==> src/rtl/alu_arbiter_pkg.sv <==
// Shared definitions for the ALU arbiter: instruction word, opcodes,
// in-flight tag record and a small pointer helper.
package alu_arbiter_pkg;

  localparam int ALU_RESULT_W = 32;
  localparam int OPERAND_W    = 32;
  // Tag ids are a fixed 3 bits so one tag type serves every NUM_REQ up to 8.
  localparam int TAG_ID_W     = 3;

  typedef enum logic [2:0] {
    OP_ADD  = 3'd0,
    OP_SUB  = 3'd1,
    OP_AND  = 3'd2,
    OP_OR   = 3'd3,
    OP_XOR  = 3'd4,
    OP_SHL  = 3'd5,
    OP_SHR  = 3'd6,
    OP_PASS = 3'd7
  } opcode_t;

  typedef struct packed {
    logic [OPERAND_W-1:0] a;
    logic [OPERAND_W-1:0] b;
    opcode_t              opcode;
  } instruction_t;

  typedef struct packed {
    logic                valid;
    logic [TAG_ID_W-1:0] id;
  } alu_tag_t;

  function automatic int wrap_inc(input int idx, input int n);
    int nxt;
    nxt = idx + 32'sd1;
    if (nxt >= n) begin
      nxt = 32'sd0;
    end else begin
      nxt = nxt;
    end
    return nxt;
  endfunction

endpackage

==> src/rtl/alu_arbiter_rr.sv <==
// Reusable round-robin arbiter: one-hot grant starting the search at a
// rotating pointer that moves past the winner whenever a grant is taken.
module rr_arbiter
  import alu_arbiter_pkg::*;
#(
  parameter int N     = 4,
  parameter int IDX_W = (N > 1) ? $clog2(N) : 1
) (
  input  logic             clock,
  input  logic             reset,
  input  logic [N-1:0]     req,
  input  logic             advance,
  output logic [N-1:0]     grant,
  output logic [IDX_W-1:0] grant_idx,
  output logic             grant_valid
);

  logic [IDX_W-1:0] ptr;
  logic [IDX_W:0]   cand;

  // Search req from ptr upward (mod N); nothing is granted while in reset.
  always_comb begin
    grant       = '0;
    grant_idx   = '0;
    grant_valid = 1'b0;
    cand        = '0;
    if (!reset) begin
      for (int off = 0; off < N; off++) begin
        cand = {1'b0, ptr} + (IDX_W+1)'(off);
        if (cand >= (IDX_W+1)'(N)) begin
          cand = cand - (IDX_W+1)'(N);
        end else begin
          cand = cand;
        end
        if (!grant_valid && req[cand[IDX_W-1:0]]) begin
          grant_valid = 1'b1;
          grant_idx   = cand[IDX_W-1:0];
        end else begin
          grant_valid = grant_valid;
        end
      end
      if (grant_valid) begin
        grant[grant_idx] = 1'b1;
      end else begin
        grant = '0;
      end
    end else begin
      grant_valid = 1'b0;
    end
  end

  // Pointer moves to the slot after the winner only when the grant is used.
  always_ff @(posedge clock) begin
    if (reset) begin
      ptr <= '0;
    end else if (advance && grant_valid) begin
      ptr <= IDX_W'(wrap_inc(int'(grant_idx), N));
    end else begin
      ptr <= ptr;
    end
  end

endmodule

==> src/rtl/alu_arbiter.sv <==
// Shares one fixed-latency ALU between NUM_REQ requesters; a tag pipeline
// routes each result back to the requester that issued the word.
module alu_arbiter
  import alu_arbiter_pkg::*;
#(
  parameter int NUM_REQ     = 4,
  parameter int ALU_LATENCY = 1,
  parameter int ID_W        = $clog2(NUM_REQ)
) (
  input  logic                    clock,
  input  logic                    reset,
  input  logic [NUM_REQ-1:0]      req_valid,
  input  instruction_t            req_iw [NUM_REQ],
  output logic [NUM_REQ-1:0]      req_ready,
  output instruction_t            alu_iw,
  input  logic [ALU_RESULT_W-1:0] alu_result,
  output logic                    rsp_valid,
  output logic [ID_W-1:0]         rsp_id,
  output logic [ALU_RESULT_W-1:0] rsp_result,
  output logic                    busy
);

  localparam int DEPTH = ALU_LATENCY + 1;

  logic [NUM_REQ-1:0] grant;
  logic [ID_W-1:0]    grant_idx;
  logic               grant_valid;
  logic               transfer;
  alu_tag_t           tag_pipe [DEPTH];
  alu_tag_t           tag_next [DEPTH];
  logic               busy_next;
  logic               out_valid;

  rr_arbiter #(
    .N     (NUM_REQ),
    .IDX_W (ID_W)
  ) u_arb (
    .clock       (clock),
    .reset       (reset),
    .req         (req_valid),
    .advance     (transfer),
    .grant       (grant),
    .grant_idx   (grant_idx),
    .grant_valid (grant_valid)
  );

  // A grant is only ever raised on a valid request, so every grant is a transfer.
  assign req_ready = grant;
  assign transfer  = grant_valid;

  // Issue register: holds the last word when idle; the ALU's stale result is untagged.
  always_ff @(posedge clock) begin
    if (reset) begin
      alu_iw <= '0;
    end else if (transfer) begin
      alu_iw <= req_iw[grant_idx];
    end else begin
      alu_iw <= alu_iw;
    end
  end

  // Next tag pipe contents and the in-flight indication derived from them.
  always_comb begin
    busy_next         = 1'b0;
    tag_next[0].valid = transfer;
    tag_next[0].id    = TAG_ID_W'(grant_idx);
    for (int s = 1; s < DEPTH; s++) begin
      tag_next[s] = tag_pipe[s-1];
    end
    for (int s = 0; s < DEPTH; s++) begin
      busy_next = busy_next | tag_next[s].valid;
    end
  end

  // Tag pipeline advances every cycle; reset drops everything in flight.
  always_ff @(posedge clock) begin
    if (reset) begin
      for (int s = 0; s < DEPTH; s++) begin
        tag_pipe[s] <= '0;
      end
      busy <= 1'b0;
    end else begin
      for (int s = 0; s < DEPTH; s++) begin
        tag_pipe[s] <= tag_next[s];
      end
      busy <= busy_next;
    end
  end

  // Reset masks the final stage so a word issued before reset never responds.
  assign out_valid = tag_pipe[DEPTH-1].valid & ~reset;

  // Final stage lines up with the ALU result register, so the result passes straight through.
  always_comb begin
    if (out_valid) begin
      rsp_valid  = 1'b1;
      rsp_id     = ID_W'(tag_pipe[DEPTH-1].id);
      rsp_result = alu_result;
    end else begin
      rsp_valid  = 1'b0;
      rsp_id     = '0;
      rsp_result = '0;
    end
  end

endmodule

==> config.mk <==
export PLATFORM = asap7
export DESIGN_NAME = alu_arbiter
export DESIGN_NICKNAME = d
export VERILOG_FILES = /design/src/rtl/alu_arbiter_pkg.sv /design/src/rtl/alu_arbiter_rr.sv /design/src/rtl/alu_arbiter.sv
export SDC_FILE = /design/constraint.sdc
export NUM_CORES = 1
export LEC_CHECK = 0
export BUFFER_PORTS_ARGS = -buffer_cell BUFx3_ASAP7_75t_R
export CORE_UTILIZATION = 40
export CORNER = BC
export DETAILED_ROUTE_END_ITERATION = 10
export PLACE_DENSITY = 0.78
export SETUP_SLACK_MARGIN = 5.0
export SYNTH_ARGS = -nofsm -noshare
export SYNTH_HDL_FRONTEND = slang
export SYNTH_SLANG_ARGS = --single-unit
==> constraint.sdc <==
# times in ps, capacitances in fF
create_clock -name clock -period 250 [get_ports clock]
set_input_delay 37.5 -clock clock [delete_from_list [all_inputs] [get_ports clock]]
set_output_delay 37.5 -clock clock [all_outputs]
set_load 1 [all_outputs]
-- Yosys cells after proc, flatten, opt, wreduce, memory -nomap -nowiden
Memory sizes are Yosys's and may differ from the RTL's.
Cells that the tools add are included.
- memories kept: 1
- RAM bits: 8
- output and inout bits: 107
- flip-flop bits (word level): 70
- reduce and logical (&&, ||, !) cells: 7
- mux-type cells: 47
- add/subtract/negate cells: 8
- bitwise operators: 6
- $lt $le $gt $ge: 12
- memory list (name ; depth ; width ; read ports ; clocked after memory_dff ; write ports ; line ; source):
    tag_pipe ; 2 ; 4 ; 2 ; 0 ; 2 ; alu_arbiter.sv:29 ; alu_tag_t tag_pipe [DEPTH];
- operators by type and width (operator ; number):
    $bmux W67 S2 ; 1
    $mux W67 ; 2
    $mux W2 ; 16
    $mux W32 ; 1
    $mux W1 ; 18
    $mux W4 ; 4
    $ge A3 B3 Y1 const B ; 5
    $lt A2 B3 Y1 const B ; 5
    $bmux W1 S2 ; 4
    $sub A2 B1 Y2 const B ; 4
    $add A2 B1 Y3 const B ; 2
    $add A2 B2 Y3 const B ; 2
    $logic_and A1 B1 Y1 ; 4
    $ge A2 B3 Y1 const B ; 1
    $logic_not A1 Y1 ; 3
    $not A2 Y3 ; 1
    $or A1 B1 Y1 ; 3
    $demux W1 S2 ; 1
    $ge A2 B1 Y1 const B ; 1
    $and A1 B1 Y1 ; 1
    $not A1 Y1 ; 1

-- Longest topological paths before layout
Gate-level depths: netlist (run 1).
- depth after elaboration: 25
- mapped depth: 9
- gate-level depth less buffers: 6

-- Cells and area by module
From an unflattened synthesis (run 1), not the netlist that was laid out.
- cell total of the unflattened synthesis: 686
- area, all modules: 78.805 sq um
- by module, submodules not included (module ; times used ; cells an instance ; area an instance (sq um) ; seq. area each (sq um)):
    alu_arbiter ; 1 ; 654 ; 75.379 ; 21.578
    rr_arbiter ; 1 ; 32 ; 3.426 ; 0.583

-- Worst setup path before layout (run 1)
OpenSTA, ideal clock, no wires.
- kind: reg-to-reg
- start point: register u_arb.ptr[1]
- end point: register alu_iw[11] (netlist bit)
- period minus slack after synthesis: 222.6 ps
- setup slack: 27.4 ps
- data required time: 234.6 ps
- buffers on the path: 2
- cell stages (with the launch flop): 9
- arrival time: 207.3 ps
- cell sequence: DFFHQNx1 -> AND2x2 -> AO21x1 -> AOI221x1 -> AND3x2 -> BUFx6f -> BUFx3 -> AO221x1 -> AO221x1
- word-level cells in the longest chain between the ends: 24
- elaborated cells on any way between the ends: 52
- classes of those cells: add/sub (7); order compare (4); mux (34); bitwise (1); reduce/logical (6)
- RTL lines (what ; line ; source):
    from (decl) ; alu_arbiter_rr.sv:18 ; logic [IDX_W-1:0] ptr;
    from (signal assigned) ; alu_arbiter_rr.sv:57 ; ptr <= IDX_W'(wrap_inc(int'(grant_idx), N));
    from (signal assigned) ; alu_arbiter_rr.sv:59 ; ptr <= ptr;
    $ge A2 B3 Y1 or $sub A2 B1 Y2 (tied branches) ; alu_arbiter_rr.sv:30, alu_arbiter_rr.sv:31 ;
    $mux W2 ; alu_arbiter_rr.sv:30 ; if (cand >= (IDX_W+1)'(N)) begin
    $mux W2 ; alu_arbiter_rr.sv:27 ; if (!reset) begin
    $bmux W1 S2 ; alu_arbiter_rr.sv:35 ; if (!grant_valid && req[cand[IDX_W-1:0]]) begin
    $mux W1 (not written as such) ; alu_arbiter_rr.sv:35 ;
    $mux W1 ; alu_arbiter_rr.sv:35 ;
    $mux W1 ; alu_arbiter_rr.sv:27 ;
    $logic_not A1 Y1 ; alu_arbiter_rr.sv:35 ;
    (+6 left out) ; n/a ;
    $mux W1 ; alu_arbiter_rr.sv:27 ;
    $logic_not A1 Y1 ; alu_arbiter_rr.sv:35 ;
    $logic_and A1 B1 Y1 ; alu_arbiter_rr.sv:35 ;
    $mux W2 ; alu_arbiter_rr.sv:35 ;
    $mux W2 (2 in series) ; alu_arbiter_rr.sv:27 ;
    $not A2 Y3 (not written as such) ; alu_arbiter.sv:56 ; alu_iw <= req_iw[grant_idx];
    $bmux W67 S2 ; alu_arbiter.sv:56 ;
    $mux W67 (not written as such) (2 in series) ; alu_arbiter.sv:56 ;
    to (signal assigned) ; alu_arbiter.sv:56 ;
    to (signal assigned) ; alu_arbiter.sv:58 ; alu_iw <= alu_iw;
    to (decl) ; alu_arbiter.sv:15 ; output instruction_t alu_iw,
Several ways; a longest one is shown, not always the timed one. The select of a mux whose other input is x is not followed.
A chain may end at the register's enable or synchronous reset.

-- Worst setup path after layout (run 1)
- start point: register u_arb.ptr[1]
- end point: output req_ready[3]
- word-level cells in the longest chain between the ends: 25
- elaborated cells on any way between the ends: 53
- classes of those cells: add/sub (7); order compare (6); mux (33); reduce/logical (7)
- RTL lines (what ; line ; source):
    $ge A2 B3 Y1 or $sub A2 B1 Y2 (tied branches) ; alu_arbiter_rr.sv:30, alu_arbiter_rr.sv:31 ;
    $mux W2 ; alu_arbiter_rr.sv:30 ;
    $mux W2 ; alu_arbiter_rr.sv:27 ;
    $bmux W1 S2 ; alu_arbiter_rr.sv:35 ;
    $mux W1 (not written as such) ; alu_arbiter_rr.sv:35 ;
    $mux W1 ; alu_arbiter_rr.sv:35 ;
    $mux W1 ; alu_arbiter_rr.sv:27 ;
    $logic_not A1 Y1 ; alu_arbiter_rr.sv:35 ;
    (+9 left out) ; n/a ;
    $mux W2 ; alu_arbiter_rr.sv:35 ;
    $mux W2 ; alu_arbiter_rr.sv:27 ;
    $lt A2 B3 Y1 (not written as such) or $ge A2 B1 Y1 (tied branches) ; alu_arbiter_rr.sv:43 ; grant[grant_idx] = 1'b1;
    $logic_and A1 B1 Y1 (not written as such) ; alu_arbiter_rr.sv:43 ;
    $mux W1 (not written as such) ; alu_arbiter_rr.sv:43 ;
    $demux W1 S2 ; alu_arbiter_rr.sv:43 ;
    $mux W4 (*) ; alu_arbiter_rr.sv:42 ; if (grant_valid) begin
    $mux W4 (*) ; alu_arbiter_rr.sv:27 ;
    to (decl) ; alu_arbiter.sv:14 ; output logic [NUM_REQ-1:0] req_ready,
Every way passes the cells marked *; elsewhere a longest branch is shown, timed or not. The select of a mux whose other input is x is not followed.

==> run metrics, run 1 <==
commonest cells after routing, fill and taps aside BUFx3, AO221x1, DFFHQNx1; Overall Global Routing Usage 14.37%; DRT antenna net count 0; syn_area_per_cell 0.1243 um2; I/O Buffers 412; Leak 70.29 nW; worst clock skew 2.446 ps; setup tns final 0 ps; Clock Tree Buf Depth 2; Clock Sinks 76; RSZ-0062 raised after global routing true; Mapped Cells 558; number of I/O pins 413; CTS tree built; Root Buffer BUFx4; Max FO, Critical Path 5; R2R setup slack 11 ps; max-slew violation count 0; total of max-cap violations 0; Peak VDD IR 3.972 mV; H-tree Lvls 3; crit start category register; critical path data required time 213 ps; Clk Latency, worst-skew pair 47 ps; WP buf/inv 2; Max stage delay cell, worst path DFFHQNx2; crit path time final 247.4 ps; Vias per Instance 7.786; Slew HR 68.30%; register area share after synthesis 31.95%; commonest non-fill, non-tap cell in the layout BUFx3; placer congestion estimate 0.6241; share of cells above drive strength 1 54.46%; final setup margin 2.592 ps; run status finished, final reports clean; period utilization 98.96%; M3 wire length 1130 um; largest net degree at the start of global routing 121; Initial Utilization 40.78%; Wirelength per Cell 2.749 um; final core occ 64.63%; Post-route DRC 0; Final Hold Fails 0; Final setup viols 0; mapped cell area 69.36 um2; Final Power 0.001953 W; Core Box Area 170.1 um2; drt pass-1 iters 5; CP cell instances AND2x2 -> AO21x1 -> AOI221x1 -> BUFx12 -> AND3x1 -> BUFx3; crit path kind reg2out; fin nets 1255; M2 Routed Length 824 um; DRT iter0 DRCs 551; Placed Area 105.6 um2; hpwl dp 2134 um; Die ar. 230.0 um2; syn_nets 864; Worst-Margin Slew 101.4 ps; row cnt 48; Seq cells post-synth 76; worst path arrival time 210 ps; vias in the first global route 7176; Post-Layout Inst Area 109.9 um2; die height 15.17 um; Die Span X 15.17 um; crit-path max cell delay 49 ps; area grow syn2layout 58.48%; Max Freq 4042 MHz; Syn. warnings 1; Worst-path clk slew 18 ps; first-pass GRT wire length 4083 um; delay-heaviest family, CP flip-flops; worst min path class in2reg; CP endpoint kind primary output; Antenna Cells 0; M4 routed WL 551 um; final WL 2884 um; CTS buffer count 9; via count 8168; DP Worst Slack 21.98 ps; global route total overflow 0; pwr dens 17770 nW/um2; Synth cell types 21
==> cells by family (layout without fill, tap and decap cells) <==
family,after synthesis,in the layout,synth area share (%)
XOR/XNOR,1,1,0.2312
buffers and inverters,146,541,12.47
flip-flops,76,76,31.95
AO/OA/AOI/OAI,149,149,30.44
AND/OR/NAND/NOR,186,186,24.91
==> synth_stat cells <==
cell      number  area share, %
AO221x1      133             28
NOR2x1         7           0.88
BUFx3          7           0.88
AND3x1        70            8.8
OR4x1          2           0.29
OA21x2         4           0.59
AO21x1         6           0.76
OAI21x1        2           0.34
OA211x2        3           0.50
INVx2          1          0.084
NAND2x1        1           0.13
AND3x2         1           0.15
XNOR2x2        1           0.23
BUFx2         63            6.6
AND2x2        38            4.8
BUFx6f         1           0.21
OR2x2          1           0.13
AOI221x1       1           0.29
DFFHQNx1      76             32
AND4x1        66            9.7
INVx1         74            4.7
==> state kept, by name (all words and copies together) (netlist names) <==
name / cells
alu_iw: 67
tag_pipe: 6
u_arb.ptr: 2
busy: 1
==> per-stage QoR <==
step | hold slack [ps] | instances
2_1_floorplan | 32.79 | 558
3_3_place_gp | 32.96 | 1016
3_5_place_dp | 33.23 | 1016
4_1_cts | 1.215 | 1046
5_1_grt | -0.01335 | 1049
6_report | 2.329 | 1049
==> path summary, 6_finish.rpt <==
check                      start              to  cells past startpoint
setup / recovery    u_arb.ptr[1]    req_ready[3]                      6
hold / removal             reset  tag_pipe[0][4]                      2
setup reg to reg    u_arb.ptr[1]      alu_iw[20]                      9
hold reg to reg   tag_pipe[0][0]  tag_pipe[0][4]                      1
==> power by group <==
| part | switching, W | internal [W] | total (W) |
|---|---|---|---|
| Clock | 0.000174 | 0.000189 | 0.000363 |
| Sequential | 0.0000316 | 0.000635 | 0.000667 |
| Combinational | 0.000404 | 0.000519 | 0.000923 |
| Total | 0.000610 | 0.00134 | 0.00195 |
==> routing by layer <==
metal	vias up	part of all wire (%)	GRT usage, %
M1	2939	-	-
M2	3922	29	29.47
M3	982	39	24.19
M4	325	19	7.780
M5	0	13	10.32
M6	0	0	0
M7	-	0	0
==> what timing repair did <==
action                                  4_1_cts  5_1_grt
endpoints found under the setup margin        4        5
pin swaps                                     3        1
gates resized for setup                      10        6
hold buffers                                  0        3
gates cloned                                  3        0
hold endpoints to repair                      0        3
setup buffers                                12        0
==> cell type report <==
type / instances / area, um2
fillers: 936 / 60.14
repair buffers: 451 / 40.84
multi-input cells: 336 / 38.83
flip-flops and latches: 76 / 22.18
inverters: 75 / 3.310
well taps: 96 / 2.799
clock buffers: 13 / 1.823
clock inverters: 2 / 0.1458
(Power assumes the default switching activity.)
==> run 2, diff against run 1 <==
- CELL_PAD_IN_SITES_DETAIL_PLACEMENT: default -> 1
- CELL_PAD_IN_SITES_GLOBAL_PLACEMENT: default -> 1
- CORE_UTILIZATION: 40 -> 30
- PLACE_DENSITY: 0.78 -> default
- PLACE_DENSITY_LB_ADDON: default -> 0.1
==> run 2 against run 1 <==
Effect of this change:
- the run now ends with negative setup slack unresolved
- routed wire length grew 7.5%
- clock power shrank 14%
- clock skew shrank 0.10 ps
- critical path depth is the same
- sequential power is essentially flat
- register-to-register slack is essentially flat
- critical endpoint is now req_ready[1]
- largest power group unchanged
==> run metrics, run 2 (synthesis results as in run 1) <==
run status complete, but fails checks; failing checks negative setup slack; R2R setup slack 11 ps (about the same); Hold Path Depth 2 (unchanged); RSZ-0062 raised after global routing true; pwr dens 17340 nW/um2 (-2.4%); commonest cells after routing, fill and taps aside BUFx3, AO221x1, DFFHQNx1; H-tree Lvls 3 (unchanged); Seq pwr share 34.9% (+0.8 points); row cnt 56 (+17%); cells on worst reg2reg path 9 (unchanged); drt pass-1 iters 4 (-1); total of max-cap violations 0 (unchanged); Worst-Margin Slew 99.35 ps (-2.089 ps); Post-Layout Inst Area 110.5 um2 (+0.54%); Worst-path clk slew 18 ps (about the same); Switching Share 31.47% (+0.26 points); Antenna Cells 0 (unchanged); Vias per Instance 7.585 (-2.6%); Final Hold Fails 0 (unchanged); placer congestion estimate 0.6036 (-3.3%); Max Freq 3993 MHz (-1.2%); Final Hold Slack 3.934 ps (+1.604 ps); Leak 70.60 nW (+0.44%); CP endpoint kind primary output; fin nets 1258 (+0.24%); Final Power 0.001917 W (-1.9%); DRT antenna net count 0 (unchanged); period utilization 100.2% (+1.2 points); Net Switching 0.0006032 W (-1.1%); crit path kind reg2out; M3 wire length 1299 um (+15%); Post-route DRC 0 (unchanged); CTS buffer count 9 (unchanged); first-pass GRT wire length 4464 um (+9.3%); hpwl dp 2352 um (+10%); vias in the first global route 7926 (+10%); worst path arrival time 213 ps (+3 ps); crit path time final 250.4 ps (+3.032 ps); critical path data required time 213 ps (about the same); Die Span X 17.20 um (+13%); Clock Sinks 76 (unchanged); Clock Tree Buf Depth 2 (unchanged); Root Buffer BUFx4; final setup margin -0.4399 ps (-3.032 ps); I/O Buffers 412 (unchanged); final WL 3100 um (+7.5%); die height 17.20 um (+13%); Max FO, Critical Path 6 (+1); Peak VDD IR 4.241 mV (+6.8%); Overall Global Routing Usage 12.14% (-2.2 points); DRT iter0 DRCs 385 (-30%); max reg flops 67 (unchanged); Clk Latency, worst-skew pair 47 ps (about the same); via count 8093 (-0.92%); power share of the clock group 16.3% (-2.3 points); crit start category register; Core Box Area 229.4 um2 (+35%); share of cells above drive strength 1 54.55% (+0.095 points); WHS Endpoint alu_iw[4]; R2R Path End alu_iw[10]; Wirelength per Cell 2.905 um (+5.7%); Largest regs alu_iw x67, tag_pipe x6, u_arb.ptr x2; worst clock skew 2.345 ps (-0.1015 ps); Largest Register alu_iw; global route total overflow 0 (unchanged); number of I/O pins 413 (unchanged); Initial Utilization 30.23% (-11 points); max-slew violation count 0 (unchanged); Final setup viols 1 (+1); Slew HR 68.95% (+0.65 points); M2 Routed Length 1013 um (+23%); Internal Pwr Total 0.001313 W (-2.2%); worst min path class in2reg; commonest non-fill, non-tap cell in the layout BUFx3; CTS tree built; combinational power share 48.8% (+1.5 points); final core occ 48.17% (-16 points); Placed Area 105.9 um2 (+0.29%); hold path start req_iw[205]; M4 routed WL 430 um (-22%); area grow syn2layout 59.34%; Die ar. 296.0 um2 (+29%); largest net degree at the start of global routing 62 (-49%); Reg-to-Reg Start u_arb.ptr[1]
## run 2: per-stage QoR
stage | cells | worst slack (ps) | TNS [ps]
after global routing | 1067 | -9.343 | -29.43
after detailed placement | 1032 | 15.18 | 0
after floorplan | 558 | 27.37 | 0
after global placement | 1032 | 21.32 | 0
after CTS | 1062 | -4.103 | -4.701
final | 1067 | -0.4399 | -0.4399
## run 2: per-layer routing
layer | global-route usage, % | up-vias
M1 | - | 2944
M2 | 23.52 | 4126
M3 | 21.39 | 722
M4 | 7.387 | 291
M5 | 8.244 | 6
M6 | 0 | 4
M7 | 0 | -
## run 2: area by class of cell
type,instances,area [um2]
clock buffers,13,1.531
clock inverters,1,0.07290
inverters,75,3.310
flip-flops and latches,76,22.18
well taps,112,3.266
repair buffers,454,41.48
fillers,1650,118.9
multi-input cells,336,38.68
## run 2: worst max-delay path: stages (launching register included)
cell	delay, ps
DFFHQNx2	51
AND2x2	21
AO21x1	18
AOI221x1	21
AND3x2	28
BUFx12f	14
BUFx6f	11
## run 2: power by group through the flow
| stage | combinational, W | sequential, W | clock [W] |
|---|---|---|---|
| 2_1_floorplan | 0.000511 | 0.000683 | 0 |
| 5_1_grt | 0.000974 | 0.000673 | 0.000330 |
| 4_1_cts | 0.000916 | 0.000669 | 0.000319 |
| 6_report | 0.000935 | 0.000669 | 0.000313 |
| 3_5_place_dp | 0.000869 | 0.000686 | 0 |
| 3_3_place_gp | 0.000860 | 0.000686 | 0 |
## run 2: worst max-delay path by stage
stage                             from            to  slack (ps)  cells past startpoint
after CTS                 u_arb.ptr[1]  req_ready[0]          -4                      6
after floorplan           u_arb.ptr[1]    alu_iw[11]          27                      8
final                     u_arb.ptr[1]  req_ready[1]        -0.4                      6
after global routing      u_arb.ptr[1]  req_ready[1]          -9                      6
after detailed placement  u_arb.ptr[1]    alu_iw[34]          15                      7
after global placement    u_arb.ptr[1]    alu_iw[23]          21                      7
## run 2: what timing repair did
| item | in CTS | in global routing |
|---|---|---|
| pin swaps | 1 | 7 |
| gates cloned | 4 | 2 |
| endpoints found under the setup margin | 4 | 38 |
| hold buffers | 1 | 1 |
| hold endpoints to repair | 1 | 1 |
| gates resized for setup | 13 | 15 |
| setup buffers | 11 | 3 |
==> run 3, diff against run 2 <==
- ABC_AREA: default -> 1
- CORE_MARGIN: default -> 1
- CORE_UTILIZATION: 30 -> 37
==> run 3 against run 2 <==
Effect of this change:
- the flow still finishes with violations (negative setup slack)
- via count is 31% higher
- global-route usage is 0.83 points lower
- flip-flop and latch count stayed put
- sequential share of layout area is 7.5 points lower
- sequential power is 28% higher
- worst hold slack better by 2.2 ps
- fmax is 19% lower
- power grew to 3.3 times the previous value
- final cell count is 50% higher
- largest cell class is now multi-input combinational cells
==> run metrics, run 3 <==
run status complete, but fails checks; failing checks negative setup slack; final setup margin -57.68 ps (-57.24 ps); Post-Layout Inst Area 175.8 um2 (+59%); Final Power 0.006260 W (+230%); xor-xnor portion of the synthesized cell area 0.1351% (-0.096 points); Core Box Area 318.5 um2 (+39%); Vias per Instance 6.643 (-12%); row cnt 66 (+18%); global route total overflow 0 (unchanged); commonest non-fill, non-tap cell in the layout BUFx3; pwr dens 35600 nW/um2 (+110%); Clock Tree Buf Depth 2 (unchanged); max reg flops 67 (unchanged); Final Hold Fails 0 (unchanged); CP endpoint kind primary output; top cells by count, synth OAI21x1, NAND2x1, AOI21x1, NAND3x1, INVx1; placer congestion estimate 0.5588 (-7.4%); crit path time final 307.7 ps (+57.24 ps); post-synthesis adder-cell area fraction 0% (unchanged); # fillers 2325 (+41%); worst min path class in2reg; largest net degree at the start of global routing 36 (-42%); fin nets 1768 (+41%); Seq pwr share 13.7% (-21 points); DP Worst Slack -15.79 ps (-30.98 ps); number of I/O pins 413 (unchanged); Net Switching 0.002898 W (+380%); simple-gate area share of the yosys netlist 35.29% (+10 points); crit start category register; Largest regs alu_iw x67, tag_pipe x6, u_arb.ptr x2; Worst-path clk slew 19 ps (about the same); area grow syn2layout 48.07%; share of cells above drive strength 1 45.47% (-9.1 points); RSZ-0062 raised after global routing true; period utilization 123.1% (+23 points); top cells by area, synth OAI21x1, DFFHQNx1, NAND3x1; DRT iter0 DRCs 164 (-57%); worst path arrival time 270 ps (+57 ps); Initial Utilization 37.28% (+7.1 points); Post-route DRC 0 (unchanged); DRT antenna net count 0 (unchanged); Placed Area 162.4 um2 (+53%); worst clock skew 3.417 ps (+1.073 ps); Die Span X 19.92 um (+16%); total of max-cap violations 0 (unchanged); hpwl dp 3064 um (+30%); I/O Buffers 412 (unchanged); Max FO, Critical Path 5 (-1); Worst-Margin Slew 58.10 ps (-41.25 ps); WP buf/inv 4 (+2); syn_nets 1272 (+47%); Mapped Cells 966 (+73%); critical path data required time 213 ps (about the same); max-slew violation count 0 (unchanged); CP cell instances XOR2x2 -> OAI21x1 -> NAND2x2 -> BUFx6f -> OAI21x1 -> OAI21x1 -> BUFx6f -> NOR2x2 -> NAND2x1 -> INVx1 -> BUFx3; Internal Pwr Total 0.003362 W (+160%); CTS tree built; commonest cells after routing, fill and taps aside BUFx3, OAI21x1, NAND2x1; power share of the clock group 5.0% (-11 points); Peak VDD IR 8.432 mV (+99%); drt pass-1 iters 4 (unchanged); syn_area_per_cell 0.1229 um2 (-1.1%); Overall Global Routing Usage 11.32% (-0.83 points); Antenna Cells 0 (unchanged); die height 19.92 um (+16%); Async S/R FF share, synth 0% (unchanged); vias in the first global route 10670 (+35%); first-pass GRT wire length 5585 um (+25%); Final Hold Slack 6.129 ps (+2.195 ps); Crit path top cell by count OAI21x1; combinational power share 81.3% (+32 points); Die ar. 396.6 um2 (+34%); Wirelength per Cell 2.380 um (-18%); register area share after synthesis 18.66% (-13 points); Synth cell types 29 (+38%); mapped cell area 118.8 um2 (+71%); Final setup viols 71 (+70); Syn. warnings 1 (unchanged); biggest area consumer among synthesized cells OAI21x1; final WL 3805 um (+23%); post-synthesis compound-gate area fraction 34.30% (+3.9 points); Max Freq 3250 MHz (-19%); Synth top area share 20.23% (-12 points); crit path kind reg2out; Switching Share 46.30% (+15 points); Top FF cell, synth DFFHQNx1; Leak 115.9 nW (+64%); Root Buffer BUFx4; delay-heaviest family, CP flip-flops; Largest Register alu_iw; Max stage delay cell, worst path DFFHQNx2; largest family of logic cells by synthesized area simple AND/OR/NAND/NOR gates; Seq cells post-synth 76 (unchanged); H-tree Lvls 3 (unchanged); crit-path max cell delay 57 ps (+6 ps); via count 10620 (+31%); Slew HR 81.84% (+13 points); Clk Latency, worst-skew pair 49 ps (+2 ps); CTS buffer count 9 (unchanged); Clock Sinks 76 (unchanged); count leader, synth OAI21x1
## run 3: changes by cell type in the layout (fill, tap and decap cells not counted), moves of 69 or more
cell     change
AO221x1    -132
OAI21x1    +204
AOI21x1    +138
NAND3x1    +122
NAND2x1    +153
AND3x1      -69
## run 3: final cells by class
cell class / instances / area (um2) / share of cell area (%)
Sequential cell: 76 / 22.18 / 12.61
Multi-Input combinational cell: 711 / 84.61 / 48.12
Timing Repair Buffer: 578 / 59.62 / 33.91
Tap cell: 132 / 3.849 / 2.189
Clock buffer: 16 / 1.648 / 0.9370
Inverter: 86 / 3.937 / 2.239
## run 3: metrics by stage
stage / TNS, ps / cells / util, %
6_report: -2433 / 1599 / 55.20
3_5_place_dp: -849.9 / 1533 / 50.98
4_1_cts: -2167 / 1563 / 52.73
3_3_place_gp: -657.1 / 1533 / 50.98
5_1_grt: -3128 / 1599 / 55.20
2_1_floorplan: -71.22 / 966 / -
## run 3: final timing paths
path                                     start              to  slack [ps]  cells after the start
worst max-delay path              u_arb.ptr[0]    req_ready[3]         -58                     11
worst min-delay path                     reset  tag_pipe[0][7]           6                      2
worst max register to register    u_arb.ptr[0]      alu_iw[24]         -45                     17
worst min register to register  tag_pipe[0][1]  tag_pipe[0][5]          33                      1
## run 3: timing repair
action	in CTS	in global routing
gates resized for setup	43	91
hold buffers	1	0
setup buffers	9	40
gates cloned	5	6
hold endpoints to repair	2	0
pin swaps	9	46
setup endpoints to repair	72	72
## run 3: power by group through the flow
stage	logic, W	clock network [W]	registers (W)
finish	0.00509	0.000313	0.000856
global placement	0.00388	0	0.000873
detailed placement	0.00390	0	0.000875
floorplan	0.00297	0	0.000872
global route	0.00529	0.000335	0.000863
CTS	0.00434	0.000320	0.000857
## run 3: logic make-up (layout without fill, tap and decap cells)
logic type,Yosys count,count (layout)
buf+inv,179,680
compound gates,350,350
xor+xnor,1,1
flops,76,76
simple gates,360,360
## run 3: per-layer routing
layer  track usage, %  wire length (um)  vias to the layer above
M3              21.44              1721                      599
M4              4.801               359                      293
M6                  0                 0                        0
M5              5.542               342                        0
M2              23.83              1382                     5538
M7                  0                 0                        -
M1                  -                 -                     4192
